[src/rtl/d_cache_ctrl_if.sv]
// Bus bundle for the data cache: CPU MEM-stage request/response on one side
// and the line-wide main-memory port on the other. The cache uses the slave
// view; the pipeline/memory environment uses the master view.
interface d_cache_ctrl_if;
    logic [15:0] cpu_addr;
    logic [15:0] cpu_wdata;
    logic        cpu_rd;
    logic        cpu_wr;
    logic [15:0] cpu_rdata;
    logic        stall;
    logic [13:0] mem_addr;
    logic        mem_rd_req;
    logic        mem_wr_req;
    logic [63:0] mem_wdata;
    logic [63:0] mem_rdata;
    logic        mem_rdy;

    modport slave (
        input  cpu_addr,
        input  cpu_wdata,
        input  cpu_rd,
        input  cpu_wr,
        output cpu_rdata,
        output stall,
        output mem_addr,
        output mem_rd_req,
        output mem_wr_req,
        output mem_wdata,
        input  mem_rdata,
        input  mem_rdy
    );

    modport master (
        output cpu_addr,
        output cpu_wdata,
        output cpu_rd,
        output cpu_wr,
        input  cpu_rdata,
        input  stall,
        input  mem_addr,
        input  mem_rd_req,
        input  mem_wr_req,
        input  mem_wdata,
        output mem_rdata,
        output mem_rdy
    );
endinterface

[src/rtl/d_cache_ctrl.sv]
// Write-back, write-allocate, direct-mapped data cache controller.
// 8 lines x 4 words x 16 bits. Hits complete combinationally in the same
// cycle; misses stall the pipeline while the victim is written back (if
// dirty) and the new line is fetched. The miss tag/index are latched when
// the miss is detected so the memory transaction stays coherent even if the
// CPU drops or changes its request part-way through.
module d_cache_ctrl (
    input  logic          clk,
    input  logic          rst_n,
    d_cache_ctrl_if.slave bus
);

    typedef enum logic [1:0] {
        IDLE   = 2'd0,
        WRBACK = 2'd1,
        ALLOC  = 2'd2
    } state_t;

    state_t      state_r;
    state_t      next_state_s;

    // Per-line state and storage
    logic [7:0]  valid_r;
    logic [7:0]  dirty_r;
    logic [10:0] tag_r  [8];
    logic [63:0] line_r [8];

    // Latched miss address
    logic [10:0] miss_tag_r;
    logic [2:0]  miss_idx_r;

    // Request decode
    logic [10:0] req_tag_s;
    logic [2:0]  req_idx_s;
    logic [1:0]  req_off_s;
    logic        access_s;
    logic        hit_s;
    logic        wr_hit_s;
    logic [15:0] hit_word_s;

    // FSM control strobes
    logic        miss_start_s;
    logic        wb_done_s;
    logic        fill_s;
    logic        mem_rd_req_s;
    logic        mem_wr_req_s;
    logic [13:0] mem_addr_s;
    logic [63:0] mem_wdata_s;

    assign req_tag_s  = bus.cpu_addr[15:5];
    assign req_idx_s  = bus.cpu_addr[4:2];
    assign req_off_s  = bus.cpu_addr[1:0];
    assign access_s   = bus.cpu_rd | bus.cpu_wr;
    assign hit_s      = valid_r[req_idx_s] & (tag_r[req_idx_s] == req_tag_s);
    assign hit_word_s = line_r[req_idx_s][{req_off_s, 4'd0} +: 16];

    // A store wins over a simultaneous load; hits only retire in IDLE.
    assign wr_hit_s   = (state_r == IDLE) & bus.cpu_wr & hit_s;

    // State register
    always_ff @(posedge clk or negedge rst_n) begin
        if (!rst_n) begin
            state_r <= IDLE;
        end else begin
            state_r <= next_state_s;
        end
    end

    // Next-state and memory-port decode
    always_comb begin
        next_state_s = state_r;
        miss_start_s = 1'b0;
        wb_done_s    = 1'b0;
        fill_s       = 1'b0;
        mem_rd_req_s = 1'b0;
        mem_wr_req_s = 1'b0;
        mem_addr_s   = 14'd0;
        mem_wdata_s  = 64'd0;
        case (state_r)
            IDLE: begin
                // mem_rdy is deliberately not looked at here
                if (access_s && !hit_s) begin
                    miss_start_s = 1'b1;
                    if (valid_r[req_idx_s] && dirty_r[req_idx_s]) begin
                        next_state_s = WRBACK;
                    end else begin
                        next_state_s = ALLOC;
                    end
                end else begin
                    next_state_s = IDLE;
                end
            end
            WRBACK: begin
                mem_wr_req_s = 1'b1;
                mem_addr_s   = {tag_r[miss_idx_r], miss_idx_r};
                mem_wdata_s  = line_r[miss_idx_r];
                if (bus.mem_rdy) begin
                    wb_done_s    = 1'b1;
                    next_state_s = ALLOC;
                end else begin
                    next_state_s = WRBACK;
                end
            end
            ALLOC: begin
                mem_rd_req_s = 1'b1;
                mem_addr_s   = {miss_tag_r, miss_idx_r};
                if (bus.mem_rdy) begin
                    fill_s       = 1'b1;
                    next_state_s = IDLE;
                end else begin
                    next_state_s = ALLOC;
                end
            end
            default: begin
                next_state_s = IDLE;
            end
        endcase
    end

    // Capture the missing address at the moment the miss is detected
    always_ff @(posedge clk or negedge rst_n) begin
        if (!rst_n) begin
            miss_tag_r <= 11'd0;
            miss_idx_r <= 3'd0;
        end else if (miss_start_s) begin
            miss_tag_r <= req_tag_s;
            miss_idx_r <= req_idx_s;
        end
    end

    // Valid/dirty bookkeeping: fill, write-back completion, store hit
    always_ff @(posedge clk or negedge rst_n) begin
        if (!rst_n) begin
            valid_r <= 8'd0;
            dirty_r <= 8'd0;
        end else if (fill_s) begin
            valid_r[miss_idx_r] <= 1'b1;
            dirty_r[miss_idx_r] <= 1'b0;
        end else if (wb_done_s) begin
            dirty_r[miss_idx_r] <= 1'b0;
        end else if (wr_hit_s) begin
            dirty_r[req_idx_s] <= 1'b1;
        end
    end

    // Tag and data arrays: line fill or single-word store merge
    always_ff @(posedge clk) begin
        if (fill_s) begin
            line_r[miss_idx_r] <= bus.mem_rdata;
            tag_r[miss_idx_r]  <= miss_tag_r;
        end else if (wr_hit_s) begin
            line_r[req_idx_s][{req_off_s, 4'd0} +: 16] <= bus.cpu_wdata;
        end
    end

    // CPU-side outputs are combinational; forced quiet while in reset.
    // Load data is only returned for a pure load that hits in IDLE.
    assign bus.stall     = rst_n & ((state_r != IDLE) | (access_s & ~hit_s));
    assign bus.cpu_rdata = (rst_n && (state_r == IDLE) && bus.cpu_rd && !bus.cpu_wr && hit_s)
                           ? hit_word_s : 16'd0;

    assign bus.mem_rd_req = mem_rd_req_s;
    assign bus.mem_wr_req = mem_wr_req_s;
    assign bus.mem_addr   = mem_addr_s;
    assign bus.mem_wdata  = mem_wdata_s;

endmodule

[src/flat_wrapper.sv]
// flat-port wrapper written by rule: the top's interface ports become plain ports
module d_cache_ctrl_flat 
  (clk, rst_n, bus_cpu_addr, bus_cpu_wdata, bus_cpu_rd, bus_cpu_wr, bus_cpu_rdata, bus_stall, bus_mem_addr, bus_mem_rd_req, bus_mem_wr_req, bus_mem_wdata, bus_mem_rdata, bus_mem_rdy);
  d_cache_ctrl_if bus_i ();
  input  logic clk;
  input  logic rst_n;
  input wire logic [$bits(bus_i.cpu_addr)-1:0] bus_cpu_addr;
  input wire logic [$bits(bus_i.cpu_wdata)-1:0] bus_cpu_wdata;
  input wire logic [$bits(bus_i.cpu_rd)-1:0] bus_cpu_rd;
  input wire logic [$bits(bus_i.cpu_wr)-1:0] bus_cpu_wr;
  output wire logic [$bits(bus_i.cpu_rdata)-1:0] bus_cpu_rdata;
  output wire logic [$bits(bus_i.stall)-1:0] bus_stall;
  output wire logic [$bits(bus_i.mem_addr)-1:0] bus_mem_addr;
  output wire logic [$bits(bus_i.mem_rd_req)-1:0] bus_mem_rd_req;
  output wire logic [$bits(bus_i.mem_wr_req)-1:0] bus_mem_wr_req;
  output wire logic [$bits(bus_i.mem_wdata)-1:0] bus_mem_wdata;
  input wire logic [$bits(bus_i.mem_rdata)-1:0] bus_mem_rdata;
  input wire logic [$bits(bus_i.mem_rdy)-1:0] bus_mem_rdy;
  assign bus_i.cpu_addr = bus_cpu_addr;
  assign bus_i.cpu_wdata = bus_cpu_wdata;
  assign bus_i.cpu_rd = bus_cpu_rd;
  assign bus_i.cpu_wr = bus_cpu_wr;
  assign bus_cpu_rdata = bus_i.cpu_rdata;
  assign bus_stall = bus_i.stall;
  assign bus_mem_addr = bus_i.mem_addr;
  assign bus_mem_rd_req = bus_i.mem_rd_req;
  assign bus_mem_wr_req = bus_i.mem_wr_req;
  assign bus_mem_wdata = bus_i.mem_wdata;
  assign bus_i.mem_rdata = bus_mem_rdata;
  assign bus_i.mem_rdy = bus_mem_rdy;
  d_cache_ctrl u_core (.clk(clk), .rst_n(rst_n), .bus(bus_i));
endmodule
[config.mk]
export PLATFORM = ihp-sg13g2
export DESIGN_NAME = d_cache_ctrl_flat
export DESIGN_NICKNAME = d
export VERILOG_FILES = /design/src/rtl/d_cache_ctrl_if.sv /design/src/rtl/d_cache_ctrl.sv /design/src/flat_wrapper.sv
export SDC_FILE = /design/constraint.sdc
export NUM_CORES = 1
export LEC_CHECK = 0
export ABC_AREA = 1
export BUFFER_PORTS_ARGS = -buffer_cell sg13g2_buf_2
export CORE_MARGIN = 24
export CORE_UTILIZATION = 45
export CTS_CLUSTER_DIAMETER = 60
export DETAILED_ROUTE_END_ITERATION = 8
export GPL_TIMING_DRIVEN = 0
export SLEW_MARGIN = 20
export SYNTH_ARGS = -nofsm -noshare
export SYNTH_HDL_FRONTEND = slang
export SYNTH_SLANG_ARGS = --single-unit
[constraint.sdc]
create_clock -name clk -period 2.67 [get_ports clk]
set_input_delay 0.4005 -clock clk [delete_from_list [all_inputs] [get_ports clk]]
set_output_delay 0.4005 -clock clk [all_outputs]
set_load 0.03 [all_outputs]
# --- Yosys cells after proc, flatten, opt, wreduce, memory -nomap -nowiden ---
# Memory sizes are Yosys's and may differ from the RTL's.
# Index checks and enable logic that the tools add are counted.
word_totals:
  register_bits: 32
  ramBits: 600
  in_bits: 101
  output_inout_bits: 97
  word_cells: 78
  memories: 2
classes:
  n_addsub: 1
  order_cmp: 4
  eq_ne: 3
  n_shift: 3
  n_mux: 34
  n_bitwise: 12
  n_reduce_logical: 14
mem_list:
  columns: ["name", "words", "width", "rd", "rd_ports_with_merged_regs", "wr", "line_no", "source"]
  rows:
  - ["u_core.line_r", 8, 64, 2, 0, 1, "d_cache_ctrl.sv:26", "logic [63:0] line_r [8];"]
  - ["u_core.tag_r", 8, 11, 2, 0, 1, "d_cache_ctrl.sv:25", "logic [10:0] tag_r [8];"]
ops:
  columns: ["operator", "n"]
  rows:
  - ["two-way mux 64 bit", 4]
  - ["OR reduction 64 bit", 1]
  - ["variable shift 16 x 8 -> 64 bit, first input constant", 1]
  - ["indexed part select 16 x 8 -> 64 bit", 1]
  - ["indexed part select 64 x 7 -> 16 bit", 1]
  - ["case mux 14 bit (2 select lines)", 1]
  - ["two-way mux 8 bit", 3]
  - ["two-way mux 16 bit", 1]
  - ["OR 8 bit", 2]
  - ["two-way mux 1 bit", 15]
  - ["equality test 11 bit", 1]
  - ["bitwise AND 8 bit", 1]
  - ["logical AND 1 bit", 8]
  - ["less-than comparator 3 x 4 -> 1 bit, second input constant", 2]
  - ["two-way mux 2 bit", 4]
  - ["negation 6 -> 8 bit", 1]
  - ["inverter 8 bit", 1]
  - ["binary-select mux 1 bit (select 3 bit)", 2]
  - ["demux 1 bit (select 3 bit)", 2]
  - [">= comparator 3 x 1 -> 1 bit, second input constant", 2]
  - ["case mux 2 bit (3 select lines)", 1]
  - ["bitwise AND 1 bit", 5]
  - ["two-way mux 3 bit", 1]
  - ["nonzero test 3 bit", 1]
  - ["other kinds (7)", 9]

# --- Longest topological paths before layout ---
# Gate-level depths: netlist of run 1.
logic_depth:
  depth_word: 9
  ltp_mapped: 26

# --- Worst setup path before layout of run 1 ---
# No wires, ideal clock.
synth_path:
  path_kind: "input -> register"
  startpoint: "input bus_cpu_addr[2]"
  endpoint: "memory u_core.line_r[1][54]"
  setup_ns: 0.120
  arrival_time_ns: 2.088
  required_ns: 2.550
  path_slack_ns: 0.462
  cell_stages: 23
  cell_sequence: "buf_8 > nor2b_2 > buf_4 > buf_16 > nand2_1 > nand2_1 > nor2_2 > nand2_1 > nand2_1 > nand2_1 > nor2_1 > nand2_2 > nor2_2 > nand3_1 > buf_4 > buf_16 > o21ai_1 > buf_4 > buf_16 > buf_16 > buf_16 > nand4_1 > nand2_2"
synth_via:
  elab_chain_len: 9
synth_rtl:
  columns: ["element", "line_no", "source"]
  rows:
  - ["start, declared", "flat_wrapper.sv:7", "input wire logic [$bits(bus_i.cpu_addr)-1:0] bus_cpu_addr;"]
  - ["memory (8 x 11 bit) or binary-select mux 1 bit (select 3 bit) (tied branches)", null, null]
  - ["equality test 11 bit or two-way mux 1 bit (tied branches)", "d_cache_ctrl.sv:54", "assign hit_s = valid_r[req_idx_s] & (tag_r[req_idx_s] == req_tag_s);"]
  - ["bitwise AND 1 bit", "d_cache_ctrl.sv:54", null]
  - ["bitwise AND 1 bit", "d_cache_ctrl.sv:58", "assign wr_hit_s = (state_r == IDLE) & bus.cpu_wr & hit_s;"]
  - ["two-way mux 1 bit", "d_cache_ctrl.sv:151", "end else if (wr_hit_s) begin"]
  - ["two-way mux 1 bit", "d_cache_ctrl.sv:148", "if (fill_s) begin"]
  - ["two-way mux 64 bit (implied by the code)", "d_cache_ctrl.sv:152", "line_r[req_idx_s][{req_off_s, 4'd0} +: 16] <= bus.cpu_wdata;"]
  - ["OR reduction 64 bit (no source line)", null, null]
  - ["two-way mux 64 bit (no source line) or two-way mux 3 bit (tied branches)", null, null]
  - ["end, declared", "d_cache_ctrl.sv:26", null]
# Parallel ways exist; a longest one is shown, timed or not. The select of a mux whose other input is x is not followed.

# --- Worst setup path in the final report of run 1 ---
layout_path:
  startpoint: "input bus_cpu_addr[2]"
  endpoint: "output bus_cpu_rdata[5]"
layout_via:
  elab_chain_len: 5
layout_rtl:
  columns: ["element", "line_no", "source"]
  rows:
  - ["parallel branches: the longest is 4 deep, another holds memory (8 x 64 bit)", null, null]
  - ["two-way mux 16 bit (*)", "d_cache_ctrl.sv:160", "? hit_word_s : 16'd0;"]
  - ["end, declared", "flat_wrapper.sv:11", "output wire logic [$bits(bus_i.cpu_rdata)-1:0] bus_cpu_rdata;"]
# Every way passes the cells marked *. The select of a mux whose other input is x is not followed.

==> results of run 1 <==
power by group:
part	total, mW	switching [mW]	internal, mW
Clock	11.5	3.72	7.76
Sequential	21.6	2.79	18.8
Combinational	17.7	10.6	7.03
metrics by stage:
step / hold slack (ns) / worst slack [ns]
after floorplan: 0.2614 / 0.4620
after global placement: 0.2726 / -0.8836
after detailed placement: 0.2749 / -2.736
after CTS: 0.1421 / -0.2075
after global routing: 0.1607 / -0.3358
final: 0.2385 / -0.3670
flip-flops by register name, indices dropped and copies added, names as in the netlist:
signal	count
u_core.miss_tag_r	11
u_core.state_r	2
u_core.line_r	512
u_core.tag_r	88
u_core.dirty_r	8
u_core.valid_r	8
u_core.miss_idx_r	3
what timing repair did:
action	in CTS	in global routing
hold buffers	0	0
endpoints found under the setup margin	626	593
cloned	0	0
setup buffers	46	39
resized for setup	885	193
pin swaps	114	120
area by class of cell:
class | count | area [sq um] | area share, %
diodes | 4 | 21.77 | 0.02348
plain buffers | 511 | 9360 | 10.09
clock buffers | 151 | 6436 | 6.940
clock inverters | 46 | 333.9 | 0.3600
inverters | 89 | 524.4 | 0.5654
multi-input cells | 3287 | 31510 | 33.97
flip-flops and latches | 632 | 30960 | 33.39
tie cells | 600 | 4355 | 4.696
repair buffers | 680 | 9235 | 9.959
cell usage after synthesis (all sizes together):
| library cell | number | area, sq um |
|---|---|---|
| and3 | 1 | 12.70 |
| nor2 | 82 | 696.7 |
| a22oi | 486 | 5272 |
| a221oi | 42 | 609.6 |
| and2 | 141 | 1279 |
| nand2 | 1490 | 12560 |
| a21oi | 120 | 1089 |
| nand3 | 211 | 1914 |
| o21ai | 150 | 1361 |
| nand4 | 494 | 5378 |
| a21o | 20 | 254.0 |
| buf | 520 | 8422 |
| xnor2 | 4 | 58.06 |
| tiehi | 1 | 7.258 |
| nor3 | 16 | 166.9 |
| dfrbpq | 632 | 30960 |
| nor2b | 18 | 166.9 |
| inv | 89 | 517.1 |
| nand2b | 9 | 81.65 |
| and4 | 3 | 43.55 |
final timing paths:
path | start | to | slack [ns] | depth (start not counted)
min in group asynchronous | rst_n | u_core.miss_tag_r[9] | 0.53 | 2
max in group asynchronous | rst_n | u_core.valid_r[3] | 1.63 | 4
max reg2reg | u_core.state_r[1] | u_core.line_r[3][36] | -0.08 | 11
min reg2reg | u_core.valid_r[2] | u_core.valid_r[2] | 0.28 | 1
min | bus_cpu_addr[15] | u_core.miss_tag_r[10] | 0.24 | 3
max | bus_cpu_addr[2] | bus_cpu_rdata[5] | -0.37 | 14
cell families (layout without fill, tap and decap cells):
| logic type | count (synthesis) | in the layout | share of synthesized area (%) |
|---|---|---|---|
| buffers and inverters | 609 | 1477 | 12.62 |
| AO/OA/AOI/OAI | 818 | 818 | 12.12 |
| XOR/XNOR | 4 | 4 | 0.08194 |
| AND/OR/NAND/NOR | 2465 | 2465 | 31.48 |
| other | 1 | 604 | 0.01024 |
| flip-flops | 632 | 632 | 43.70 |
worst max-delay path, stage by stage:
cell and delay [ns]:
buf_8 0.08, inv_4 0.04, buf_8 0.08, buf_8 0.09, nor3_2 0.05, buf_8 0.08
buf_1 0.13, buf_2 0.20, buf_4 0.22, a22oi_1 0.12, nand4_1 0.38, a22oi_1 0.41
a21oi_2 0.22, buf_8 0.13
routing by layer:
layer / GRT usage, % / wire (um) / up-vias
Metal1: - / - / 18700
Metal2: 41.27 / 111200 / 20770
Metal3: 31.76 / 134500 / 5080
Metal4: 9.127 / 67500 / 931
Metal5: 1.939 / 12990 / -
==> results.toml, run 1 <==
[final_layout]
layout_commonest_cell = "nand2_1"
fin_util_pct = 59.50
stdcell_area_sq_um = 92730
stdcell_count = 6000
final_cell_mix = "nand2_1 (952), dfrbpq_1 (631), tiehi (600), nand2_2 (538), nand4_1 (494)"
fillers = 8135
final_nets = 6022
drive_gt1_share_pct = 29.87
syn2layout_area_growth_pct = 30.85

[logic_synthesis]
netlist_area_sq_um = 70870
synth.distinct_cells = 31
yosysSeqAreaShare_pct = 43.70
ys_ff_latch = 632
ys_warn_count = 1
netlist_instances = 4529
syn_avg_cell_area_sq_um = 15.65

[placement]
place_area_sq_um = 79920
dpl.hpwl_um = 255100
gp_congestion = 0.6323
dp_cells = 5728
io_buffers = 192

[die]
nWellTaps = 0
dieHeight_um = 444.9
ioPinCount = 198
rows = 104
die-area_sq_um = 197900
fp.coreArea_sq_um = 155900
initial_core_util_pct = 45.47
die_x_um = 444.9

[grt]
track_usage_pct = 20.63
grt_pass1_wl_um = 421100
grt_pass1_vias = 40390
grt_max_degree = 17
globalRouteOverflowTotal = 0
antenna_found_initial = 1

[sta]
skew_ns = 0.01294
finalCritPeriodShare_pct = 113.7
rsz0062_at_grt = "yes"
postLayoutSetupSlackWorst_ns = -0.3670
slew_violations = 0
drv_fanout = 2
slew_headroom_pct = 72.00
fmax_ghz = 0.3293
period_minus_slack_ns = 3.037
tightest_slew_ns = 0.7021
tns_ns = -45.47
hold_violations = 0
final-setup-viol-count = 461

[setup_path]
crit_path_max_fanout = 8
worstSetupEndpointType = "primary output"
critPathArrivalTime_ns = 2.64
cp.required_ns = 2.27
crit_type = "in -> out"
start_kind = "input pin"

[pwr]
vdd_ir_drop_max_v = 0.03385
p_leak_nw = 4761
report.power.total_mw = 50.77
p_per_area_nw_per_um2 = 547.5

[detailed_routing]
wl_um = 326200
via_count = 45480
first_pass_iters = 6
route.detailed.drc = 0
post_drt_via_cell_ratio = 7.580
final_antenna_net_count = 0
wl_per_cell_um = 54.37
drt_iter0_markers = 7209

[hold_path]
hold_class = "in -> reg"

[clock_network]
numCtsBuffers = 120
clkTransAtPathRegs_ns = 0.02
clockBufferDepth = 3
cts_tree = "built"
clockRootBuffer = "buf_16"
clk_latency_ns = 0.37
htree_levels = 4
clock-sinks = 632

[outcome]
status = "finished with violations"
violations = "max-fanout violations, negative setup slack"

[flow_run]
cap_violations = 0
Note: power is estimated with default switching activity, not from simulation.
==> run 2, diff against run 1 <==
- PLACE_DENSITY: not set -> 0.74
==> run 2 against run 1 <==
  * The flow still finishes with violations (max-fanout violations, negative setup slack)
  * Hold slack better by 0.012 ns
  * Via count rose by 1.9%
  * Sequential power barely moved
  * Non-clock buffer count is 21 higher
  * Die area unchanged
  * Critical endpoint is now bus_cpu_rdata[2]
  * First-iteration DRC count grew 12%
  * Global-route usage is 1.1 points lower
  * Clock-buffer cell count decreased by 26
  * Critical path type unchanged
  * Power is 1.6% lower
  * Design area shrank 0.27%
==> results.toml, run 2 (synthesis results as in run 1) <==
[final_layout]
top_regs = "u_core.line_r x512, u_core.tag_r x88, u_core.miss_tag_r x11"
fillers = 7908
largest_register = "u_core.line_r"
syn2layout_area_growth_pct = 30.49
stdcell_area_sq_um = 92480
antenna_cells = 0
layout_commonest_cell = "nand2_1"
final_nets = 6033
drive_gt1_share_pct = 29.18
largest_reg_flops = 512
final_cell_mix = "nand2_1 (947), dfrbpq_1 (631), tiehi (600), nand2_2 (543), nand4_1 (494)"

[die]
dieHeight_um = 444.9
initial_core_util_pct = 45.47
die_x_um = 444.9
rows = 104
fp.coreArea_sq_um = 155900
nWellTaps = 0
die-area_sq_um = 197900
ioPinCount = 198

[detailed_routing]
drt_iter0_markers = 8068
final_antenna_net_count = 0
wl_per_cell_um = 52.32
wl_um = 313000
first_pass_iters = 9
post_drt_via_cell_ratio = 7.749
via_count = 46360
route.detailed.drc = 0

[setup_path]
start_kind = "input pin"
cp.required_ns = 2.27
worstSetupEndpointType = "primary output"
crit_type = "in -> out"
critPathArrivalTime_ns = 2.62
crit_path_max_fanout = 8

[clock_network]
clkTransAtPathRegs_ns = 0.02
postCtsHoldBufs = 0
clk_latency_ns = 0.36
clockRootBuffer = "buf_16"
clock-sinks = 632
htree_levels = 4
cts_tree = "built"
numCtsBuffers = 110
clockBufferDepth = 3

[sta]
skew_ns = 0.01579
rsz0062_at_grt = "yes"
slew_headroom_pct = 75.42
tightest_slew_ns = 0.6163
period_minus_slack_ns = 3.020
slew_violations = 0
finalCritPeriodShare_pct = 113.1
hold_ws_ns = 0.2504
final-setup-viol-count = 463
postLayoutSetupSlackWorst_ns = -0.3497
hold_violations = 0
drv_fanout = 1
fmax_ghz = 0.3312

[pwr]
p_per_area_nw_per_um2 = 540.2
vdd_ir_drop_max_v = 0.03022
p_leak_nw = 4817

[grt]
grt_max_degree = 17
grt_pass1_vias = 40700
track_usage_pct = 19.57
globalRouteOverflowTotal = 0
grt_pass1_wl_um = 407600
antenna_found_initial = 0

[placement]
io_buffers = 192
place_ws_ns = -2.545
gp_congestion = 0.6535
place_area_sq_um = 79930
dpl.hpwl_um = 240100

[hold_path]
hold_class = "in -> reg"

[outcome]
violations = "max-fanout violations, negative setup slack"
status = "finished with violations"

[flow_run]
cap_violations = 0
## run 2: area by class of cell
| cell class | count | area, sq um | area share [%] |
|---|---|---|---|
| Inverter | 89 | 528.0 | 0.5709 |
| Clock buffer | 125 | 5496 | 5.943 |
| Sequential cell | 632 | 30960 | 33.48 |
| Buffer | 516 | 9210 | 9.959 |
| Clock inverter | 38 | 261.3 | 0.2825 |
| Tie cell | 600 | 4355 | 4.709 |
| Multi-Input combinational cell | 3287 | 31520 | 34.08 |
| Timing Repair Buffer | 696 | 10150 | 10.98 |
## run 2: power breakdown
| part | switching, mW | internal (mW) | total, mW |
|---|---|---|---|
| sequential | 2.82 | 18.8 | 21.6 |
| clock | 3.43 | 6.64 | 10.1 |
| combinational | 10.6 | 7.59 | 18.2 |
| total | 16.9 | 33.1 | 50.0 |
## run 2: path summary, 6_finish.rpt
kind	start	end	slack (ns)	cells past startpoint
max	bus_cpu_addr[3]	bus_cpu_rdata[2]	-0.35	15
min	bus_cpu_addr[15]	u_core.miss_tag_r[10]	0.25	3
max reg2reg	u_core.tag_r[6][10]	u_core.line_r[5][44]	0.03	28
min reg2reg	u_core.valid_r[6]	u_core.valid_r[6]	0.28	1
max in group asynchronous	rst_n	u_core.valid_r[0]	1.66	4
min in group asynchronous	rst_n	u_core.miss_idx_r[0]	0.48	2
## run 2: through the flow
stage / total power [mW] / setup TNS [ns] / std cells / utilization (%)
global placement: 34.28 / -62.67 / 5320 / 49.38
CTS: 46.88 / -2.737 / 5926 / 57.40
finish: 49.96 / -30.88 / 5983 / 59.33
detailed placement: 35.97 / -1032.42 / 5729 / 51.28
floorplan: 29.12 / 0 / 5128 / -
global route: 50.53 / -40.19 / 5983 / 59.33
## run 2: routing by layer
layer   global-route usage [%]  share of wire (%)  up-vias  wire (um)
Metal4                   8.576                 21     1191      66480
Metal1                       -                  -    18700          -
Metal3                   30.77                 41     5625     127300
Metal5                   1.184                4.4        -      13810
Metal2                   39.21                 34    20850     105400
## run 2: critical path: stages
cell	delay [ns]
buf_16	0.06
buf_16	0.08
nand2_2	0.05
nor2b_2	0.05
buf_16	0.08
buf_8	0.09
buf_2	0.11
buf_8	0.11
buf_1	0.24
buf_2	0.28
a22oi_1	0.17
nand4_1	0.37
a22oi_1	0.23
a21oi_2	0.16
buf_8	0.13
## run 2: what timing repair did
action	in CTS	in global routing
hold endpoints to repair	0	0
pin swaps	87	175
gates resized for setup	762	302
setup buffers	36	60
setup endpoints to repair	619	586
